Note: the PDK is modified. The flow below ran on ASAP7 with modified .lib files, in which the cells' delays, pin capacitances and power were randomly rescaled. The results are therefore not those of the original ASAP7. The other PDK files (.lef, .gds, wire RC) are unchanged.

`src/rtl/fp32_pkg.sv`:
```
// Shared FP32 field definitions and helpers for the butterfly datapath.
// This FP32 format has no NaN, Inf or denormals. A value is zero exactly when its exponent is 0.
package fp32_pkg;

  localparam int unsigned FP32_EXP_W = 8;
  localparam int unsigned FP32_MAN_W = 23;
  localparam int unsigned FP32_BIAS  = 127;

  localparam logic [31:0] FP32_ZERO = 32'h0000_0000;
  localparam logic [31:0] FP32_MAX  = 32'h7F7F_FFFF;

  function automatic logic fp32_sign(input logic [31:0] x);
    return x[31];
  endfunction

  function automatic logic [FP32_EXP_W-1:0] fp32_exp(input logic [31:0] x);
    return x[30:23];
  endfunction

  function automatic logic [FP32_MAN_W-1:0] fp32_man(input logic [31:0] x);
    return x[22:0];
  endfunction

  // The mantissa is ignored, so -0 and any exp==0 pattern count as zero.
  function automatic logic fp32_is_zero(input logic [31:0] x);
    return (x[30:23] == '0);
  endfunction

endpackage

```
`src/rtl/lzc24.sv`:
```
// Combinational 24-bit leading-zero counter. An all-zero input returns 24.
module lzc24 (
  input  logic [23:0] value,
  output logic [4:0]  count
);

  // Scan upward so that the most significant set bit is the one that sets the count.
  always_comb begin
    count = 5'd24;
    for (int unsigned i = 0; i < 24; i++) begin
      if (value[i]) count = 5'(23 - i);
    end
  end

endmodule

```
`src/rtl/fp_addsub_pipe.sv`:
```
// 3-stage truncating FP32 adder/subtractor for the butterfly datapath.
// The stages are S1 align, S2 add and S3 normalize/pack. All stages advance together.
module fp_addsub_pipe
  import fp32_pkg::*;
#(
  parameter int unsigned TAG_W   = 4,
  parameter bit          OVF_SAT = 1'b1
) (
  input  logic             clk,
  input  logic             rst,
  input  logic             in_valid,
  output logic             in_ready,
  input  logic [31:0]      a,
  input  logic [31:0]      b,
  input  logic             sub,
  input  logic [TAG_W-1:0] in_tag,
  output logic             out_valid,
  input  logic             out_ready,
  output logic [31:0]      result,
  output logic [TAG_W-1:0] out_tag
);

  logic adv;
  assign adv      = !out_valid | out_ready;
  assign in_ready = adv;

  // ---------------- S1: zero bypass, operand swap, alignment ----------------
  logic [31:0] b_eff, l_op, s_op, byp_val_c;
  logic        a_zero, b_zero, a_is_l;
  logic [7:0]  d;
  logic [23:0] ms_full, ms_shift;

  // Pick the larger magnitude, then right-shift the smaller one into alignment (truncating).
  always_comb begin
    b_eff     = {b[31] ^ sub, b[30:0]};
    a_zero    = fp32_is_zero(a);
    b_zero    = fp32_is_zero(b);
    a_is_l    = (a[30:0] >= b[30:0]);
    l_op      = a_is_l ? a : b_eff;
    s_op      = a_is_l ? b_eff : a;
    d         = fp32_exp(l_op) - fp32_exp(s_op);
    ms_full   = {1'b1, fp32_man(s_op)};
    ms_shift  = (d >= 8'd24) ? 24'd0 : (ms_full >> d);
    byp_val_c = (a_zero && b_zero) ? FP32_ZERO : (a_zero ? b_eff : a);
  end

  logic             s1_valid, s1_sign, s1_op, s1_byp;
  logic [7:0]       s1_exp;
  logic [23:0]      s1_ml, s1_ms;
  logic [31:0]      s1_byp_val;
  logic [TAG_W-1:0] s1_tag;

  // S1 valid bit. It is cleared by reset so that in-flight data is dropped.
  always_ff @(posedge clk or posedge rst) begin
    if (rst)      s1_valid <= 1'b0;
    else if (adv) s1_valid <= in_valid;
  end

  // S1 data registers. These are not reset.
  always_ff @(posedge clk) begin
    if (adv) begin
      s1_sign    <= fp32_sign(l_op);
      s1_op      <= fp32_sign(l_op) ^ fp32_sign(s_op);
      s1_exp     <= fp32_exp(l_op);
      s1_ml      <= {1'b1, fp32_man(l_op)};
      s1_ms      <= ms_shift;
      s1_byp     <= a_zero | b_zero;
      s1_byp_val <= byp_val_c;
      s1_tag     <= in_tag;
    end
  end

  // ---------------- S2: magnitude add/subtract ----------------
  logic             s2_valid, s2_sign, s2_byp;
  logic [7:0]       s2_exp;
  logic [24:0]      s2_m;
  logic [31:0]      s2_byp_val;
  logic [TAG_W-1:0] s2_tag;

  // S2 valid bit.
  always_ff @(posedge clk or posedge rst) begin
    if (rst)      s2_valid <= 1'b0;
    else if (adv) s2_valid <= s1_valid;
  end

  // S2 data registers. L >= S in magnitude, so the difference is never negative.
  always_ff @(posedge clk) begin
    if (adv) begin
      s2_m       <= s1_op ? ({1'b0, s1_ml} - {1'b0, s1_ms}) : ({1'b0, s1_ml} + {1'b0, s1_ms});
      s2_sign    <= s1_sign;
      s2_exp     <= s1_exp;
      s2_byp     <= s1_byp;
      s2_byp_val <= s1_byp_val;
      s2_tag     <= s1_tag;
    end
  end

  // ---------------- S3: normalize and pack ----------------
  logic [4:0]        lz;
  logic [22:0]       man_lz, man_n;
  logic signed [9:0] exp_n;
  logic [31:0]       res_c;

  lzc24 u_lzc (
    .value (s2_m[23:0]),
    .count (lz)
  );

  assign man_lz = 23'(s2_m[23:0] << lz);

  // Renormalize, then flush results with exponent <= 0 and saturate or wrap those with exponent >= 255.
  always_comb begin
    if (s2_m[24]) begin
      man_n = s2_m[23:1];
      exp_n = $signed({2'b00, s2_exp}) + 10'sd1;
    end else begin
      man_n = man_lz;
      exp_n = $signed({2'b00, s2_exp}) - $signed({5'b00000, lz});
    end
    if (s2_byp)                res_c = s2_byp_val;
    else if (s2_m == '0)       res_c = FP32_ZERO;
    else if (exp_n <= 10'sd0)  res_c = FP32_ZERO;
    else if (exp_n >= 10'sd255 && OVF_SAT) res_c = {s2_sign, FP32_MAX[30:0]};
    else                       res_c = {s2_sign, exp_n[7:0], man_n};
  end

  // Output register. It holds result and tag while the consumer stalls.
  always_ff @(posedge clk or posedge rst) begin
    if (rst) begin
      out_valid <= 1'b0;
      result    <= FP32_ZERO;
      out_tag   <= '0;
    end else if (adv) begin
      out_valid <= s2_valid;
      result    <= res_c;
      out_tag   <= s2_tag;
    end
  end

endmodule

```
`config.mk`:
```
export PLATFORM = asap7
export DESIGN_NAME = fp_addsub_pipe
export DESIGN_NICKNAME = d
export VERILOG_FILES = /design/src/rtl/fp32_pkg.sv /design/src/rtl/lzc24.sv /design/src/rtl/fp_addsub_pipe.sv
export SDC_FILE = /design/constraint.sdc
export NUM_CORES = 1
export LEC_CHECK = 0
export ABC_AREA = 1
export BUFFER_PORTS_ARGS = -buffer_cell BUFx2_ASAP7_75t_R
export CAP_MARGIN = 20
export CORE_MARGIN = 1.5
export CORE_UTILIZATION = 50
export CORNER = TC
export DETAILED_ROUTE_END_ITERATION = 8
export PLACE_DENSITY = 0.7
export SYNTH_ARGS = -nofsm -noshare
export SYNTH_HDL_FRONTEND = slang
export SYNTH_SLANG_ARGS = --single-unit
export TC_NLDM_LIB_FILES = /design/modified/asap7sc7p5t_AO_RVT_TT_nldm_211120.lib /design/modified/asap7sc7p5t_INVBUF_RVT_TT_nldm_220122.lib /design/modified/asap7sc7p5t_OA_RVT_TT_nldm_211120.lib /design/modified/asap7sc7p5t_SIMPLE_RVT_TT_nldm_211120.lib /design/modified/asap7sc7p5t_SEQ_RVT_TT_nldm_220123.lib
```
`constraint.sdc`:
```
# times in ps, capacitances in fF
create_clock -name clk -period 3800 [get_ports clk]
set_input_delay 760 -clock clk [delete_from_list [all_inputs] [get_ports clk]]
set_output_delay 760 -clock clk [all_outputs]
set_load 5 [all_outputs]
```
`asap7_excerpts/config.mk`:
```
# From asap7/config.mk (excerpt)
# The design's config.mk overrides what is set with ?=.
export DONT_USE_CELLS          = *x1p*_ASAP7* *xp*_ASAP7*
export DONT_USE_CELLS          += SDF* ICG*
export PLACE_DENSITY ?= 0.60
export MIN_ROUTING_LAYER       ?= M2
export MIN_CLK_ROUTING_LAYER   ?= M4
export MAX_ROUTING_LAYER       ?= M7
```
`asap7_excerpts/tech.lef`:
```
# From asap7/lef/asap7_tech_1x_201209.lef (excerpt)
LAYER M2
  TYPE ROUTING ;
  DIRECTION HORIZONTAL ;
  WIDTH 0.018 ;
  PITCH 0.045 0.036 ;
END M2
LAYER M3
  TYPE ROUTING ;
  DIRECTION VERTICAL ;
  PITCH 0.036 ;
  WIDTH 0.018 ;
END M3
LAYER M4
  TYPE ROUTING ;
  DIRECTION HORIZONTAL ;
  PITCH 0.048 ;
  WIDTH 0.024 ;
END M4
LAYER M5
  TYPE ROUTING ;
  DIRECTION VERTICAL ;
  PITCH 0.048 ;
  WIDTH 0.024 ;
END M5
LAYER M6
  TYPE ROUTING ;
  DIRECTION HORIZONTAL ;
  PITCH 0.064 ;
  WIDTH 0.032 ;
END M6
LAYER M7
  TYPE ROUTING ;
  DIRECTION VERTICAL ;
  PITCH 0.064 ;
  WIDTH 0.032 ;
  TYPE ROUTING ;
  DIRECTION VERTICAL ;
END M7
# From asap7/lef/asap7sc7p5t_28_R_1x_220121a.lef (excerpt)
SITE asap7sc7p5t
  CLASS CORE ;
  SIZE 0.054 BY 0.270 ;
END asap7sc7p5t
```
`asap7_excerpts/setRC.tcl`:
```
# From asap7/setRC.tcl (excerpt)
# Resistance in kohm and capacitance in fF, per um of wire. Final timing uses extracted values instead.
set_layer_rc -layer M2 -resistance 4.62311E-02 -capacitance 1.84542E-01
set_layer_rc -layer M3 -resistance 3.63251E-02 -capacitance 1.53955E-01
set_layer_rc -layer M4 -resistance 2.03083E-02 -capacitance 1.89434E-01
set_layer_rc -layer M5 -resistance 1.93005E-02 -capacitance 1.71593E-01
set_layer_rc -layer M6 -resistance 1.18619E-02 -capacitance 1.76146E-01
set_layer_rc -layer M7 -resistance 1.25311E-02 -capacitance 1.47030E-01
set_wire_rc -signal -resistance 3.23151E-02 -capacitance 1.73323E-01
set_wire_rc -clock -resistance 5.13971E-02 -capacitance 1.44549E-01
```
`asap7_excerpts/modified/cells.lib`:
```
/* modified .lib: these are not the original PDK's values */
/* Excerpt of the modified library that the flow read. It holds, for a selection of cell families,
   the type with the most total area after synthesis of run 1. It also covers part of the worst
   setup path after layout of run 1. Some of that path's arcs have their delay table, with only the
   index points near the path's slews and loads. Of an arc's conditions, only those that set its
   delay on the path are kept. Further tables are examples, with their first few index points only.
   All files have the units and conditions of the first. Everything else is left out. */
/* /design/modified/asap7sc7p5t_AO_RVT_TT_nldm_211120.lib (modified) */
library (asap7sc7p5t_AO_RVT_TT_nldm_211120) {
  delay_model : table_lookup;
  capacitive_load_unit (1,ff);
  leakage_power_unit : "1pW";
  time_unit : "1ps";
  voltage_unit : "1V";
  nom_voltage : 0.7;
  lu_table_template (delay_template_7x7_x1) {
    variable_1 : input_net_transition;
    variable_2 : total_output_net_capacitance;
  }
  power_lut_template (power_template_7x7_x1) {
    variable_1 : input_transition_time;
    variable_2 : total_output_net_capacitance;
  }
  cell (AO21x1_ASAP7_75t_R) {
    area : 0.08748;
    leakage_power () {
      value : 167.44;
    }
    pin (Y) {
      direction : output;
      function : "(A1 * A2) + (B)";
      internal_power () {
        related_pin : "B";
        when : "(!A1 * !A2)";
        rise_power (power_template_7x7_x1) {
          index_1 ("5, 10");
          index_2 ("0.72, 1.44");
          values ( \
            "0.050536, 0.052563", \
            "0.048456, 0.0503685" \
          );
        }
      }
    }
    pin (A1) {
      direction : input;
      capacitance : 0.500422;
    }
    pin (A2) {
      direction : input;
      capacitance : 0.513018;
    }
    pin (B) {
      direction : input;
      capacitance : 0.513663;
    }
  }
  cell (AOI21x1_ASAP7_75t_R) {
    area : 0.11664;
    pin (Y) {
      direction : output;
      function : "(!A1 * !B) + (!A2 * !B)";
      timing () {
        related_pin : "A1";
        timing_sense : negative_unate;
        timing_type : combinational;
        cell_rise (delay_template_7x7_x1) {
          index_1 ("40, 80");
          index_2 ("2.88, 5.76, 11.52, 23.04");
          values ( \
            "34.1032, 48.8345, 77.1696, 133.52", \
            "42.9699, 60.7018, 90.6628, 146.885" \
          );
        }
      }
    }
    pin (A1) {
      direction : input;
      capacitance : 1.00127;
    }
    pin (A2) {
      direction : input;
      capacitance : 0.86696;
    }
    pin (B) {
      direction : input;
      capacitance : 1.02093;
    }
  }
}
/* /design/modified/asap7sc7p5t_INVBUF_RVT_TT_nldm_220122.lib (modified) */
library (asap7sc7p5t_INVBUF_RVT_TT_nldm_211120) {
  lu_table_template (delay_template_7x7_x1) {
    variable_1 : input_net_transition;
    variable_2 : total_output_net_capacitance;
  }
  cell (BUFx2_ASAP7_75t_R) {
    area : 0.0729;
    leakage_power () {
      value : 156.89;
    }
    pin (Y) {
      direction : output;
      function : "A";
    }
    pin (A) {
      direction : input;
      capacitance : 0.587707;
    }
  }
  cell (BUFx3_ASAP7_75t_R) {
    area : 0.08748;
    pin (Y) {
      direction : output;
      function : "A";
      timing () {
        related_pin : "A";
        timing_sense : positive_unate;
        timing_type : combinational;
        cell_rise (delay_template_7x7_x1) {
          index_1 ("10, 20, 40, 80, 160, 320");
          index_2 ("23.04, 46.08, 92.16");
          values ( \
            "66.6947, 110.06, 196.616", \
            "71.1822, 114.552, 201.099", \
            "78.9218, 122.085, 208.675", \
            "89.2356, 132.498, 219.157", \
            "103.111, 146.526, 233.546", \
            "121.361, 164.521, 251.178" \
          );
        }
      }
    }
    pin (A) {
      direction : input;
      capacitance : 0.692549;
    }
  }
  cell (INVx1_ASAP7_75t_R) {
    area : 0.04374;
    leakage_power () {
      value : 64.4601;
    }
    pin (Y) {
      direction : output;
      function : "!A";
    }
    pin (A) {
      direction : input;
      capacitance : 0.632327;
    }
  }
  cell (INVx2_ASAP7_75t_R) {
    area : 0.05832;
    pin (Y) {
      direction : output;
      function : "!A";
      timing () {
        related_pin : "A";
        timing_sense : negative_unate;
        timing_type : combinational;
        cell_rise (delay_template_7x7_x1) {
          index_1 ("40, 80, 160");
          index_2 ("1.44, 2.88");
          values ( \
            "26.4666, 35.7486", \
            "35.6443, 48.4918", \
            "48.1075, 65.834" \
          );
        }
      }
    }
    pin (A) {
      direction : input;
      capacitance : 1.21667;
    }
  }
}
/* /design/modified/asap7sc7p5t_OA_RVT_TT_nldm_211120.lib (modified) */
library (asap7sc7p5t_OA_RVT_TT_nldm_211120) {
  lu_table_template (delay_template_7x7_x1) {
    variable_1 : input_net_transition;
    variable_2 : total_output_net_capacitance;
  }
  cell (OAI21x1_ASAP7_75t_R) {
    area : 0.11664;
    leakage_power () {
      value : 151.292;
    }
    pin (Y) {
      direction : output;
      function : "(!A1 * !A2) + (!B)";
      timing () {
        related_pin : "A2";
        timing_sense : negative_unate;
        timing_type : combinational;
        cell_fall (delay_template_7x7_x1) {
          index_1 ("20, 40, 80, 160, 320");
          index_2 ("1.44, 2.88, 5.76");
          values ( \
            "19.4373, 25.7075, 37.5182", \
            "24.3877, 31.6447, 44.4969", \
            "31.3181, 40.4407, 55.6952", \
            "40.0339, 52.4807, 72.2412", \
            "50.8422, 67.7363, 94.4127" \
          );
        }
      }
    }
    pin (A1) {
      direction : input;
      capacitance : 1.17914;
    }
    pin (A2) {
      direction : input;
      capacitance : 1.00965;
    }
    pin (B) {
      direction : input;
      capacitance : 1.32573;
    }
  }
}
/* /design/modified/asap7sc7p5t_SIMPLE_RVT_TT_nldm_211120.lib (modified) */
library (asap7sc7p5t_SIMPLE_RVT_TT_nldm_211120) {
  lu_table_template (delay_template_7x7_x1) {
    variable_1 : input_net_transition;
    variable_2 : total_output_net_capacitance;
  }
  power_lut_template (power_template_7x7_x1) {
    variable_1 : input_transition_time;
    variable_2 : total_output_net_capacitance;
  }
  cell (AND2x2_ASAP7_75t_R) {
    area : 0.08748;
    leakage_power () {
      value : 139.301;
    }
    pin (Y) {
      direction : output;
      function : "(A * B)";
    }
    pin (A) {
      direction : input;
      capacitance : 0.623491;
    }
    pin (B) {
      direction : input;
      capacitance : 0.678955;
    }
  }
  cell (AND3x1_ASAP7_75t_R) {
    area : 0.08748;
    pin (Y) {
      direction : output;
      function : "(A * B * C)";
      timing () {
        related_pin : "A";
        timing_sense : positive_unate;
        timing_type : combinational;
        cell_rise (delay_template_7x7_x1) {
          index_1 ("20, 40, 80");
          index_2 ("0.72, 1.44, 2.88");
          values ( \
            "48.4811, 55.3995, 67.4101", \
            "57.5447, 64.6709, 76.8336", \
            "69.8002, 76.9408, 89.2032" \
          );
        }
      }
    }
    pin (A) {
      direction : input;
      capacitance : 0.760784;
    }
    pin (B) {
      direction : input;
      capacitance : 0.713389;
    }
    pin (C) {
      direction : input;
      capacitance : 0.712454;
    }
  }
  cell (FAx1_ASAP7_75t_R) {
    area : 0.20412;
    leakage_power () {
      value : 267.358;
    }
    pin (CON) {
      direction : output;
      function : "(!A * !B) + (!A * !CI) + (!B * !CI)";
      timing () {
        related_pin : "A";
        timing_sense : negative_unate;
        timing_type : combinational;
        cell_rise (delay_template_7x7_x1) {
          index_1 ("5, 10, 20");
          index_2 ("0.72, 1.44, 2.88");
          values ( \
            "29.9211, 38.6984, 56.1569", \
            "32.4135, 41.2745, 58.7116", \
            "36.8731, 45.7231, 63.2296" \
          );
        }
      }
    }
    pin (SN) {
      direction : output;
      function : "(A * B * !CI) + (A * !B * CI) + (!A * B * CI) + (!A * !B * !CI)";
    }
    pin (A) {
      direction : input;
      capacitance : 1.75388;
    }
    pin (B) {
      direction : input;
      capacitance : 1.91684;
    }
    pin (CI) {
      direction : input;
      capacitance : 1.43468;
    }
  }
  cell (NAND2x1_ASAP7_75t_R) {
    area : 0.08748;
    leakage_power () {
      value : 84.849;
    }
    pin (Y) {
      direction : output;
      function : "(!A) + (!B)";
      timing () {
        related_pin : "B";
        timing_sense : negative_unate;
        timing_type : combinational;
        cell_rise (delay_template_7x7_x1) {
          index_1 ("40, 80, 160");
          index_2 ("0.72, 1.44, 2.88");
          values ( \
            "30.219, 38.2709, 50.8065", \
            "41.0596, 52.184, 69.1662", \
            "56.9435, 71.8954, 95.2381" \
          );
        }
      }
    }
    pin (A) {
      direction : input;
      capacitance : 1.12881;
    }
    pin (B) {
      direction : input;
      capacitance : 1.12898;
    }
  }
  cell (NOR2x1_ASAP7_75t_R) {
    area : 0.08748;
    leakage_power () {
      value : 69.7534;
    }
    pin (Y) {
      direction : output;
      function : "(!A * !B)";
      timing () {
        related_pin : "A";
        timing_sense : negative_unate;
        timing_type : combinational;
        cell_fall (delay_template_7x7_x1) {
          index_1 ("160, 320");
          index_2 ("0.72, 1.44");
          values ( \
            "44.6785, 53.7955", \
            "61.1838, 73.401" \
          );
        }
      }
      internal_power () {
        related_pin : "B";
        rise_power (power_template_7x7_x1) {
          index_1 ("5, 10, 20");
          index_2 ("0.72, 1.44, 2.88");
          values ( \
            "0.164218, 0.167437, 0.169749", \
            "0.159012, 0.163964, 0.165338", \
            "0.155437, 0.158076, 0.161008" \
          );
        }
      }
    }
    pin (A) {
      direction : input;
      capacitance : 1.09148;
    }
    pin (B) {
      direction : input;
      capacitance : 1.10873;
    }
  }
  cell (OR3x1_ASAP7_75t_R) {
    area : 0.08748;
    leakage_power () {
      value : 66.187;
    }
    pin (Y) {
      direction : output;
      function : "(A) + (B) + (C)";
      timing () {
        related_pin : "A";
        timing_sense : positive_unate;
        timing_type : combinational;
        cell_rise (delay_template_7x7_x1) {
          index_1 ("5, 10");
          index_2 ("0.72, 1.44, 2.88");
          values ( \
            "23.0171, 28.3114, 38.3726", \
            "25.9161, 31.2004, 41.2775" \
          );
        }
      }
    }
    pin (A) {
      direction : input;
      capacitance : 0.804452;
    }
    pin (B) {
      direction : input;
      capacitance : 0.752164;
    }
    pin (C) {
      direction : input;
      capacitance : 0.752553;
    }
  }
  cell (TIEHIx1_ASAP7_75t_R) {
    area : 0.04374;
    leakage_power () {
      value : 1.00836;
    }
    pin (H) {
      direction : output;
      function : "1";
    }
  }
  cell (XOR2x2_ASAP7_75t_R) {
    area : 0.16038;
    leakage_power () {
      value : 265.617;
    }
    pin (Y) {
      direction : output;
      function : "(A * !B) + (!A * B)";
      timing () {
        related_pin : "A";
        timing_sense : negative_unate;
        timing_type : combinational;
        when : "B";
        cell_rise (delay_template_7x7_x1) {
          index_1 ("20, 40, 80");
          index_2 ("1.44, 2.88");
          values ( \
            "72.626, 80.0041", \
            "82.7816, 90.2333", \
            "97.4449, 104.858" \
          );
        }
      }
    }
    pin (A) {
      direction : input;
      capacitance : 1.23392;
    }
    pin (B) {
      direction : input;
      capacitance : 1.30252;
    }
  }
}
/* /design/modified/asap7sc7p5t_SEQ_RVT_TT_nldm_220123.lib (modified) */
library (asap7sc7p5t_SEQ_RVT_TT_nldm_220123) {
  lu_table_template (delay_template_7x7) {
    variable_1 : input_net_transition;
    variable_2 : total_output_net_capacitance;
  }
  power_lut_template (passive_power_template_7x1) {
    variable_1 : input_transition_time;
  }
  cell (DFFHQNx1_ASAP7_75t_R) {
    area : 0.2916;
    leakage_power () {
      value : 181.492;
    }
    pin (QN) {
      direction : output;
      function : "IQN";
      timing () {
        related_pin : "CLK";
        timing_sense : non_unate;
        timing_type : rising_edge;
        cell_rise (delay_template_7x7) {
          index_1 ("5, 10");
          index_2 ("0.72, 1.44");
          values ( \
            "75.4858, 83.3312", \
            "78.2642, 86.1184" \
          );
        }
      }
    }
    pin (CLK) {
      direction : input;
      capacitance : 0.417768;
      internal_power () {
        when : "(!D * !QN)";
        fall_power (passive_power_template_7x1) {
          index_1 ("5, 10, 20");
          values ( \
            "0.482023, 0.47914, 0.474185" \
          );
        }
      }
    }
    pin (D) {
      direction : input;
      capacitance : 0.491763;
    }
    ff (IQN,IQNN) {
      clocked_on : "CLK";
      next_state : "!D";
    }
  }
}
```
# results with the modified .lib
* Use of the excerpt's cells after synthesis of run 1
** Instances and area
- DFFHQNx1 :: number 165, total area 48.114 um2
- NOR2x1 :: number 357, total area 31.230 um2
- AO21x1 :: number 297, total area 25.982 um2
- AOI21x1 :: number 173, total area 20.179 um2
- OAI21x1 :: number 123, total area 14.347 um2
- INVx1 :: number 315, total area 13.778 um2
- NAND2x1 :: number 135, total area 11.810 um2
- BUFx2 :: number 142, total area 10.352 um2
- XOR2x2 :: number 45, total area 7.217 um2
- AND2x2 :: number 40, total area 3.499 um2
- AND3x1 :: number 29, total area 2.537 um2
- FAx1 :: number 11, total area 2.245 um2
- BUFx3 :: number 8, total area 0.700 um2
- OR3x1 :: number 8, total area 0.700 um2
- INVx2 :: number 6, total area 0.350 um2
- TIEHIx1 :: number 1, total area 0.044 um2
- types not in the excerpt (27) :: number 333, total area 54.092 um2
- all cells :: number 2188, total area 247.175 um2

* Cell delays on the worst setup path of the routed design of run 1
Extracted parasitics: loads include the wires, and delays are computed at the effective capacitance, not at the whole load.
** Start of the path
- Path kind :: input to register
- Arrival at the input port :: 760.0 ps
** Arc by arc
- BUFx2 :: pins A to Y, edges fall to fall, wire delay to the input 0.0 ps, slew at the input 0.1 ps, fanout 7, output load 7.92 fF, cell delay 40.5 ps
- XOR2x2 :: pins A to Y, edges fall to rise, wire delay to the input 0.4 ps, slew at the input 46.1 ps, fanout 1, output load 0.77 fF, cell delay 81.5 ps
- BUFx3 :: pins A to Y, edges rise to rise, wire delay to the input 0.1 ps, slew at the input 20.5 ps, fanout 33, output load 41.06 fF, cell delay 91.0 ps
- NOR2x1 :: pins A to Y, edges rise to fall, wire delay to the input 1.8 ps, slew at the input 197.7 ps, fanout 1, output load 1.23 fF, cell delay 55.6 ps
- NAND2x1 :: pins B to Y, edges fall to rise, wire delay to the input 0.1 ps, slew at the input 59.1 ps, fanout 1, output load 1.18 fF, cell delay 41.5 ps
- NOR2x1 :: pins B to Y, edges rise to fall, wire delay to the input 0.1 ps, slew at the input 51.3 ps, fanout 2, output load 2.41 fF, cell delay 35.4 ps
- AOI21x1 :: pins A1 to Y, edges fall to rise, wire delay to the input 0.3 ps, slew at the input 48.4 ps, fanout 3, output load 3.47 fF, cell delay 39.1 ps
- OAI21x1 :: pins B to Y, edges rise to fall, wire delay to the input 0.2 ps, slew at the input 51.4 ps, fanout 22, output load 19.88 fF, cell delay 110.9 ps
- BUFx3 :: pins A to Y, edges fall to fall, wire delay to the input 1.1 ps, slew at the input 195.0 ps, fanout 56, output load 46.85 fF, cell delay 144.2 ps
- INVx3 :: pins A to Y, edges fall to rise, wire delay to the input 11.3 ps, slew at the input 176.0 ps, fanout 44, output load 34.56 fF, cell delay 188.8 ps
- OAI21x1 :: pins A2 to Y, edges rise to fall, wire delay to the input 7.9 ps, slew at the input 262.0 ps, fanout 2, output load 2.45 fF, cell delay 57.6 ps
- AOI21x1 :: pins A1 to Y, edges fall to rise, wire delay to the input 0.1 ps, slew at the input 75.7 ps, fanout 4, output load 4.50 fF, cell delay 51.6 ps
- OAI21x1 :: pins A2 to Y, edges rise to fall, wire delay to the input 0.5 ps, slew at the input 69.4 ps, fanout 3, output load 2.93 fF, cell delay 38.3 ps
- AOI21x1 :: pins A1 to Y, edges fall to rise, wire delay to the input 0.1 ps, slew at the input 49.6 ps, fanout 10, output load 13.87 fF, cell delay 91.0 ps
- BUFx3 :: pins A to Y, edges rise to rise, wire delay to the input 2.1 ps, slew at the input 165.3 ps, fanout 28, output load 41.50 fF, cell delay 134.7 ps
- OAI21x1 :: pins B to Y, edges rise to fall, wire delay to the input 8.5 ps, slew at the input 193.3 ps, fanout 3, output load 3.23 fF, cell delay 69.1 ps
- AOI21x1 :: pins A2 to Y, edges fall to rise, wire delay to the input 0.2 ps, slew at the input 83.5 ps, fanout 2, output load 1.21 fF, cell delay 33.0 ps
- INVx1 :: pins A to Y, edges rise to fall, wire delay to the input 0.0 ps, slew at the input 44.8 ps, fanout 1, output load 1.13 fF, cell delay 29.3 ps
- NOR2x1 :: pins B to Y, edges fall to rise, wire delay to the input 0.0 ps, slew at the input 32.2 ps, fanout 3, output load 2.94 fF, cell delay 34.6 ps
- AND3x1 :: pins A to Y, edges rise to rise, wire delay to the input 0.2 ps, slew at the input 58.3 ps, fanout 1, output load 1.06 fF, cell delay 66.5 ps
- AOI21x1 :: pins B to Y, edges rise to fall, wire delay to the input 0.1 ps, slew at the input 32.6 ps, fanout 1, output load 1.35 fF, cell delay 19.8 ps
- INVx2 :: pins A to Y, edges fall to rise, wire delay to the input 0.1 ps, slew at the input 46.2 ps, fanout 1, output load 0.56 fF, cell delay 21.9 ps
** End of the path
- Arrival time :: 2270.8 ps
- Data required time :: 3897.0 ps
- Setup slack :: 1626.2 ps

# results with the modified .lib
==> impl_metrics.toml, run 1 <==
[die]
start_util = 0.509
die_h_um = 25.2
ioPinCount = 111
die_x_um = 25.2
row_count = 81
core_area_sq_um = 485
design.die.area_sq_um = 637

[sta]
setup_tns_ps = 0
fmax_mhz = 460
finalWorstSetupSlack_ps = 1626
slew_headroom = 0.145
hold_viol_final = 0
period_minus_slack_ps = 2174
min_period_over_period = 0.572
slew_violations = 0
hold_slack_ps = 86.2
grt_setup_unrepaired = "no"
clock-skew-final_ps = 11.7
finalSetupViolations = 0
tightest_slew_ps = 274

[finish]
drive_gt1_frac = 0.172
n_antenna_cell = 0
stdcell_count = 2389
post-route-util = 0.530
area_growth_pct = 4.11
final_area_sq_um = 257
finalNetCount = 2304

[detailed_routing]
wl_m2_mm = 2.28
num_vias = 18400
dr.pass1.iters = 4
wl_mm = 5.69
m3_wirelength_mm = 2.71
drt_iter0_markers = 453
m4WireLength_um = 547
vias_per_cell = 7.69
drc = 0
ant_nets = 0
wl_per_cell_um = 2.38

[power]
vdd_drop_max_uv = 507
p_total_mw = 0.408
powerDensity_nw_per_um2 = 1590
power_leakage_nw = 198

[placed_design]
dp_cells = 2367
routabilityCongestion = 0.590
dpl_worst_slack_ps = 1514
port_buffers = 110
post-dp-hpwl_mm = 4.55
placed_cell_area_sq_um = 252

[setup_path]
r2r_setup_slack_ps = 2305
cp_max_fo = 56
endpoint_kind = "register"
cp-startpoint = "a[23]"
arrival_ps = 2271
required_ps = 3897
r2r_cells = 30
startpoint_type = "primary input"
worstReg2RegEnd = "s2_m[24]$_DFFE_PP_"
r2r-start = "s1_op$_DFFE_PP_"
criticalPathCategory = "primary input to register"

[logic_synthesis]
syn_avg_cell_area_sq_um = 0.113
synth.largest_area_cell = "DFFHQNx1"
synth.top_cells.by_count = "NOR2x1 (357), INVx1 (315), AO21x1 (297)"
synth_cell_types = 43
synth_area_sq_um = 247
async_flop_share = 0.191
synth-seq-cells = 204
yosys.area.top_type_share = 0.195
synthFlopType = "DFFHQNx1"
synth-warning-count = 1
yosysMostFrequentCell = "NOR2x1"
synth.area.top_cells = "DFFHQNx1 (19%), NOR2x1 (13%), AO21x1 (11%), AOI21x1 (8.2%), DFFASRHQNx1 (6.0%)"
yosysSeqAreaShare = 0.254
syn_inst = 2188

[grt]
grt_overflow = 0
grt_max_degree = 101
grt_pass1_vias = 16100
grtUsageTotal = 0.104
grt_pass1_wl_mm = 8.72

[clock_tree]
cts_setup_buffers = 0
clk_latency_ps = 125
numCtsBuffers = 13
clock_sinks = 204
cts_buffer_depth = 3
cts_resized = 0
cts.clk_slew.worst_paths_ps = 24
htree_levels = 1
hold_buffers = 0
cts_root_buf = "BUFx8"
cts_tree = "done"

[hold_path]
hp-class = "register to register"
whs_path_depth = 1
worstHoldStart = "s2_byp_val[24]$_DFFE_PP_"
min_to = "s2_byp_val[24]$_DFFE_PP_"

[run_status]
outcome = "finished clean"

[job]
cap_violations = 0
power by group:
part	switching [mW]	total, mW	internal (mW)	leakage (nW)
Sequential	0.0205	0.107	0.0865	35.4
Combinational	0.184	0.259	0.0746	155
Clock	0.0232	0.0424	0.0193	8.53
placed cells by master, fill, tap and decap left out, types with 21 or more instances in the layout:
| cell type | synthesis | final |
|---|---|---|
| NAND3x1 | 27 | 27 |
| AND3x1 | 29 | 29 |
| NOR2x1 | 357 | 357 |
| AOI21x1 | 173 | 173 |
| AOI211x1 | 38 | 38 |
| AO32x1 | 32 | 32 |
| OAI21x1 | 123 | 123 |
| NAND2x1 | 135 | 135 |
| TIEHIx1 | 1 | 39 |
| BUFx3 | 8 | 27 |
| XOR2x2 | 45 | 45 |
| AND2x2 | 40 | 40 |
| BUFx2 | 142 | 112 |
| OA21x2 | 91 | 91 |
| AO21x1 | 297 | 297 |
| DFFHQNx1 | 165 | 163 |
| AOI22x1 | 21 | 21 |
| INVx1 | 315 | 308 |
| DFFASRHQNx1 | 39 | 39 |
cell families (layout without fill, tap and decap cells):
family	after synthesis	after routing	share of synthesized area
compound gates	798	798	0.351
simple gates	635	635	0.240
buf+inv	481	482	0.108
flops	204	204	0.254
xor+xnor	53	53	0.0344
fa+ha+maj	16	16	0.0117
other cells	1	39	0.000177
state kept, by name (all words and copies together), names as in the netlist, 4 cells and up:
register	cells
out_tag	4
s1_byp_val	32
s1_exp	8
s2_tag	4
s1_tag	4
result	32
s2_exp	8
s2_m	25
s2_byp_val	32
s1_ms	24
s1_ml	23
worst max-delay path by stage:
stage                                          to  slack (ps)
after floorplan                          in_ready        2018
after global placement    s1_ms[20]$_SDFFCE_PP0P_        1539
after detailed placement  s1_ms[20]$_SDFFCE_PP0P_        1514
after CTS                 s1_ms[20]$_SDFFCE_PP0P_        1650
after global routing      s1_ms[20]$_SDFFCE_PP0P_        1570
final                     s1_ms[20]$_SDFFCE_PP0P_        1626
final cells by class:
class | instances | area [sq um]
Clock buffer | 17 | 4.20
Clock inverter | 5 | 1.25
Fill cell | 2613 | 228
Inverter | 322 | 14.4
Multi-Input combinational cell | 1502 | 158
Sequential cell | 204 | 62.9
Tap cell | 162 | 4.72
Tie cell | 39 | 1.71
Timing Repair Buffer | 138 | 10.5
per-layer routing:
| metal | global-route usage | vias up | share of wire |
|---|---|---|---|
| M4 | 0.0198 | 123 | 0.096 |
| M1 | - | 7145 | - |
| M6 | 0 | 0 | 0 |
| M7 | 0 | - | 0 |
| M2 | 0.262 | 10100 | 0.40 |
| M5 | 0.0183 | 0 | 0.025 |
| M3 | 0.206 | 1034 | 0.48 |
worst max-delay path, cell delays in order:
cell and delay, ps:
BUFx2 41, XOR2x2 82, BUFx3 91, NOR2x1 56, NAND2x1 41, NOR2x1 35, AOI21x1 39, OAI21x1 111
BUFx3 144, INVx3 189, OAI21x1 58, AOI21x1 52, OAI21x1 38, AOI21x1 91, BUFx3 135, OAI21x1 69
AOI21x1 33, INVx1 29, NOR2x1 35, AND3x1 66, AOI21x1 20, INVx2 22
Power figures use the tool's default switching activity.
==> run 2: changes to the inputs <==
Settings changed: PLACE_DENSITY 0.7 to 0.72.
Clock period 3800 ps to 1930 ps, I/O delays scaled along.
# results with the modified .lib
==> run 2 against run 1 <==
Against the previous run: sequential share of layout area rose by 0.081 points; combinational power rose by 97%; global-route usage barely moved; utilization fell by 0.17 points; cell count barely moved; via count fell by 0.31%; largest power group unchanged; clock power rose by 83%; register-to-register slack got worse by 1800 ps; critical endpoint is now s2_m[24]$_DFFE_PP_; clock-buffer cell count fell by 2; sequential power rose by 97%.
==> impl_metrics.toml, run 2 (synthesis gave the netlist of run 1 again) <==
[job]
cap_violations = 0

[power]
p_total_mw = 0.797
p_int_mw = 0.353
p_sw_frac = 0.557
power_leakage_nw = 198
p_sw_mw = 0.444
p_comb_frac = 0.638
p_clk_frac = 0.097
p_seq_frac = 0.265
powerDensity_nw_per_um2 = 3110
vdd_drop_max_uv = 1060

[finish]
reg_top3 = "result (32), s1_byp_val (32), s2_byp_val (32)"
n_antenna_cell = 0
area.sequential_sq_um = 62.9
drive_gt1_frac = 0.172
finalNetCount = 2304
final_cell_mix = "NOR2x1 (357), INVx1 (308), AO21x1 (297)"
area_growth_pct = 3.77
fillers = 2597
layout_commonest_cell = "NOR2x1"
multi_input_area_sq_um = 158
final_area_sq_um = 256

[clock_tree]
cts_resized = 0
htree_levels = 1
hold_buffers = 0
cts_root_buf = "BUFx8"
cts.clk_slew.worst_paths_ps = 23
numCtsBuffers = 12
clock_sinks = 204
cts_tree = "done"
clk_latency_ps = 120
cts_setup_buffers = 0
cts_buffer_depth = 3

[die]
core_area_sq_um = 485
ioPinCount = 111
row_count = 81
die_x_um = 25.2
design.die.area_sq_um = 637
start_util = 0.509
die_h_um = 25.2

[placed_design]
placed_cell_area_sq_um = 252
routabilityCongestion = 0.608
port_buffers = 110
post-dp-hpwl_mm = 4.55

[detailed_routing]
drt_iter0_markers = 465
m4WireLength_um = 564
ant_nets = 0
wl_m2_mm = 2.25
vias_per_cell = 7.67
m3_wirelength_mm = 2.71
dr.pass1.iters = 4
wl_per_cell_um = 2.36
drc = 0
num_vias = 18300
wl_mm = 5.62

[sta]
hold_viol_final = 0
fmax_mhz = 679
finalSetupViolations = 0
grt_setup_unrepaired = "no"
setup_tns_ps = 0
slew_violations = 0
tightest_slew_ps = 265
clock-skew-final_ps = 10.4
hold_slack_ps = 85.1
period_minus_slack_ps = 1473
min_period_over_period = 0.763
slew_headroom = 0.172

[setup_path]
criticalPathCategory = "register to register"
cpMostUsedCell = "FAx1"
worstReg2RegEnd = "s2_m[24]$_DFFE_PP_"
required_ps = 2026
endpoint_kind = "register"
arrival_ps = 1569
startpoint_type = "register"
r2r_cells = 30
r2r-start = "s1_ms[0]$_SDFFCE_PP0P_"
cp_max_fo = 6
cpMaxStageDelayCell = "DFFHQNx1"
critPathMaxStageDelay_ps = 128
r2r_setup_slack_ps = 457

[grt]
grt_pass1_vias = 16200
grt_pass1_wl_mm = 8.70
grt_overflow = 0
grtUsageTotal = 0.104
grt_max_degree = 86

[hold_path]
whs_path_depth = 1
hp-class = "register to register"
min_to = "s2_byp_val[23]$_DFFE_PP_"
worstHoldStart = "s2_byp_val[23]$_DFFE_PP_"

[run_status]
outcome = "finished clean"
-- run 2: layer usage --
layer	up-vias	part of all wire	global-route usage
M6	0	0	0
M1	7142	-	-
M3	1103	0.48	0.208
M2	9973	0.40	0.265
M4	101	0.10	0.0171
M7	-	0	0
M5	2	0.018	0.0136
-- run 2: how the worst max path moves through the flow --
stage	cells after the start	slack (ps)	startpoint	to
detailed placement	23	411	b[24]	s1_ms[6]$_SDFFCE_PP0P_
global route	30	399	s1_ms[0]$_SDFFCE_PP0P_	s2_m[24]$_DFFE_PP_
finish	30	457	s1_ms[0]$_SDFFCE_PP0P_	s2_m[24]$_DFFE_PP_
global placement	23	421	b[24]	s1_ms[6]$_SDFFCE_PP0P_
floorplan	31	462	s1_op$_DFFE_PP_	s2_m[24]$_DFFE_PP_
CTS	30	450	s1_ms[0]$_SDFFCE_PP0P_	s2_m[24]$_DFFE_PP_
-- run 2: layout make-up --
cell class,count,area share
clock buffers,15,0.0155
clock inverters,5,0.00171
flip-flops and latches,204,0.245
well taps,162,0.0184
multi-input cells,1502,0.615
inverters,322,0.0559
tie cells,39,0.00665
repair buffers,139,0.0418
-- run 2: power by group through the flow --
stage / clock network, mW / registers (mW) / logic [mW]
2_1_floorplan: 0 / 0.206 / 0.447
3_3_place_gp: 0 / 0.215 / 0.501
3_5_place_dp: 0 / 0.215 / 0.507
4_1_cts: 0.0784 / 0.211 / 0.508
5_1_grt: 0.0820 / 0.214 / 0.538
6_report: 0.0776 / 0.211 / 0.509
-- run 2: worst max-delay path, delay by kind of cell, from the launching register on --
| kind | cells | cell delay (ps) |
|---|---|---|
| AND/OR/NAND/NOR | 4 | 194 |
| AO/OA/AOI/OAI | 10 | 335 |
| adder cells (fa/ha/maj) | 10 | 526 |
| XOR/XNOR | 1 | 62 |
| flip-flops | 1 | 128 |
| buffers and inverters | 5 | 201 |
-- run 2: through the flow --
stage,std cells,setup slack (ps),utilization
after floorplan,2226,462,-
after global placement,2368,421,0.519
after detailed placement,2368,411,0.519
after CTS,2388,450,0.528
after global routing,2388,399,0.528
final,2388,457,0.528
==> run 3: changes to the inputs <==
Settings changed: PLACE_DENSITY 0.72 to 0.7.
Clock period 1930 ps to 1400 ps, I/O delays scaled along.
# results with the modified .lib
==> run 3 against run 2 <==
Against the previous run: fmax increased by 9.0%; combinational power increased by 39%; worst setup slack got worse by 410 ps; critical path depth decreased by 1; largest power group unchanged.
==> impl_metrics.toml, run 3 (synthesis gave the netlist of run 1 again) <==
[clock_tree]
cts.clk_slew.worst_paths_ps = 27
numCtsBuffers = 13
clock_sinks = 204
cts_root_buf = "BUFx8"
hold_buffers = 0
clk_latency_ps = 122
cts_buffer_depth = 3
cts_tree = "done"
htree_levels = 1

[setup_path]
criticalPathCategory = "register to register"
endpoint_kind = "register"
arrival_ps = 1447
critPathMaxStageDelay_ps = 113
cpMostUsedCell = "FAx1"
required_ps = 1496
startpoint_type = "register"
cpMaxStageDelayCell = "DFFHQNx1"
cp_max_fo = 5

[grt]
grt_pass1_vias = 16500
grtUsageTotal = 0.105
grt_overflow = 0
grt_pass1_wl_mm = 8.75
grt_max_degree = 90

[die]
die_x_um = 25.2
die_h_um = 25.2
design.die.area_sq_um = 637
core_area_sq_um = 485
row_count = 81
start_util = 0.509
ioPinCount = 111

[detailed_routing]
wl_mm = 5.66
drt_iter0_markers = 406
wl_per_cell_um = 2.35
drc = 0
ant_nets = 0
vias_per_cell = 7.67
dr.pass1.iters = 4
num_vias = 18400

[finish]
final_cell_mix = "NOR2x1 (357), INVx1 (306), AO21x1 (297)"
area_growth_pct = 4.75
fillers = 2634
stdcell_count = 2405
final_area_sq_um = 259
layout_commonest_cell = "NOR2x1"
n_antenna_cell = 0
drive_gt1_frac = 0.179
reg_top3 = "result (32), s1_byp_val (32), s2_byp_val (32)"
finalNetCount = 2321

[sta]
period_minus_slack_ps = 1351
finalSetupViolations = 0
min_period_over_period = 0.965
hold_slack_ps = 85.4
tightest_slew_ps = 306
hold_viol_final = 0
slew_headroom = 0.0447
grt_setup_unrepaired = "yes"
fmax_mhz = 740
clock-skew-final_ps = 10.7
slew_violations = 0

[placed_design]
post-dp-hpwl_mm = 4.49
routabilityCongestion = 0.615
port_buffers = 110
dp_cells = 2384
placed_cell_area_sq_um = 254

[power]
powerDensity_nw_per_um2 = 4310
p_total_mw = 1.11
power_leakage_nw = 202
vdd_drop_max_uv = 1340

[hold_path]
hp-class = "register to register"

[job]
cap_violations = 0

[run_status]
outcome = "finished clean"
run 3: per-stage QoR:
step	setup WS, ps	TNS, ps	utilization
after floorplan	-58.9	-58.9	-
after global placement	43.9	0	0.522
after detailed placement	37.4	0	0.522
after CTS	20.2	0	0.533
after global routing	-16.0	-16.0	0.533
final	48.6	0	0.533
run 3: path summary, 6_finish.rpt:
check	slack (ps)	startpoint	endpoint	cells after the start
min	85	s2_byp_val[24]$_DFFE_PP_	s2_byp_val[24]$_DFFE_PP_	1
min in group asynchronous	197	rst	result[13]$_DFFE_PP0P_	3
min reg2reg	85	s2_byp_val[24]$_DFFE_PP_	s2_byp_val[24]$_DFFE_PP_	1
max	49	s1_op$_DFFE_PP_	s2_m[24]$_DFFE_PP_	29
max in group asynchronous	1149	rst	result[10]$_DFFE_PP0P_	3
max reg2reg	49	s1_op$_DFFE_PP_	s2_m[24]$_DFFE_PP_	29
run 3: worst max-delay path, delay by kind of cell, from the launching register on:
| family | cells | cell delay [ps] |
|---|---|---|
| buffers and inverters | 6 | 202 |
| AND/OR/NAND/NOR | 3 | 168 |
| adder cells (fa/ha/maj) | 10 | 507 |
| XOR/XNOR | 1 | 62 |
| AO/OA/AOI/OAI | 9 | 272 |
| flip-flops | 1 | 113 |
run 3: power by group:
| group | internal [mW] | leakage [nW] | switching [mW] |
|---|---|---|---|
| registers | 0.235 | 35.4 | 0.0565 |
| clock network | 0.0497 | 8.36 | 0.0651 |
| logic | 0.206 | 158 | 0.503 |
run 3: area by class of cell:
cell class / count / area (sq um) / area share
timing repair buffer: 155 / 12.2 / 0.0473
sequential: 204 / 62.9 / 0.243
tie: 39 / 1.71 / 0.00659
multi-input combinational: 1502 / 158 / 0.609
tap: 162 / 4.72 / 0.0182
clock inverter: 7 / 1.40 / 0.00541
clock buffer: 14 / 3.88 / 0.0150
inverter: 322 / 14.4 / 0.0556
run 3: per-layer routing:
layer,share of wire,global-route usage,vias up,routed length [um]
M7,0,0,-,0
M6,0,0,0,0
M5,0.027,0.0193,0,154
M4,0.097,0.0159,100,550
M3,0.48,0.212,1087,2730
M2,0.39,0.260,10100,2230
M1,-,-,7176,-
run 3: what timing repair did:
action / CTS / global route
setup buffers: 0 / 0
resized for setup: 0 / 2
endpoints found under the setup margin: 0 / 1
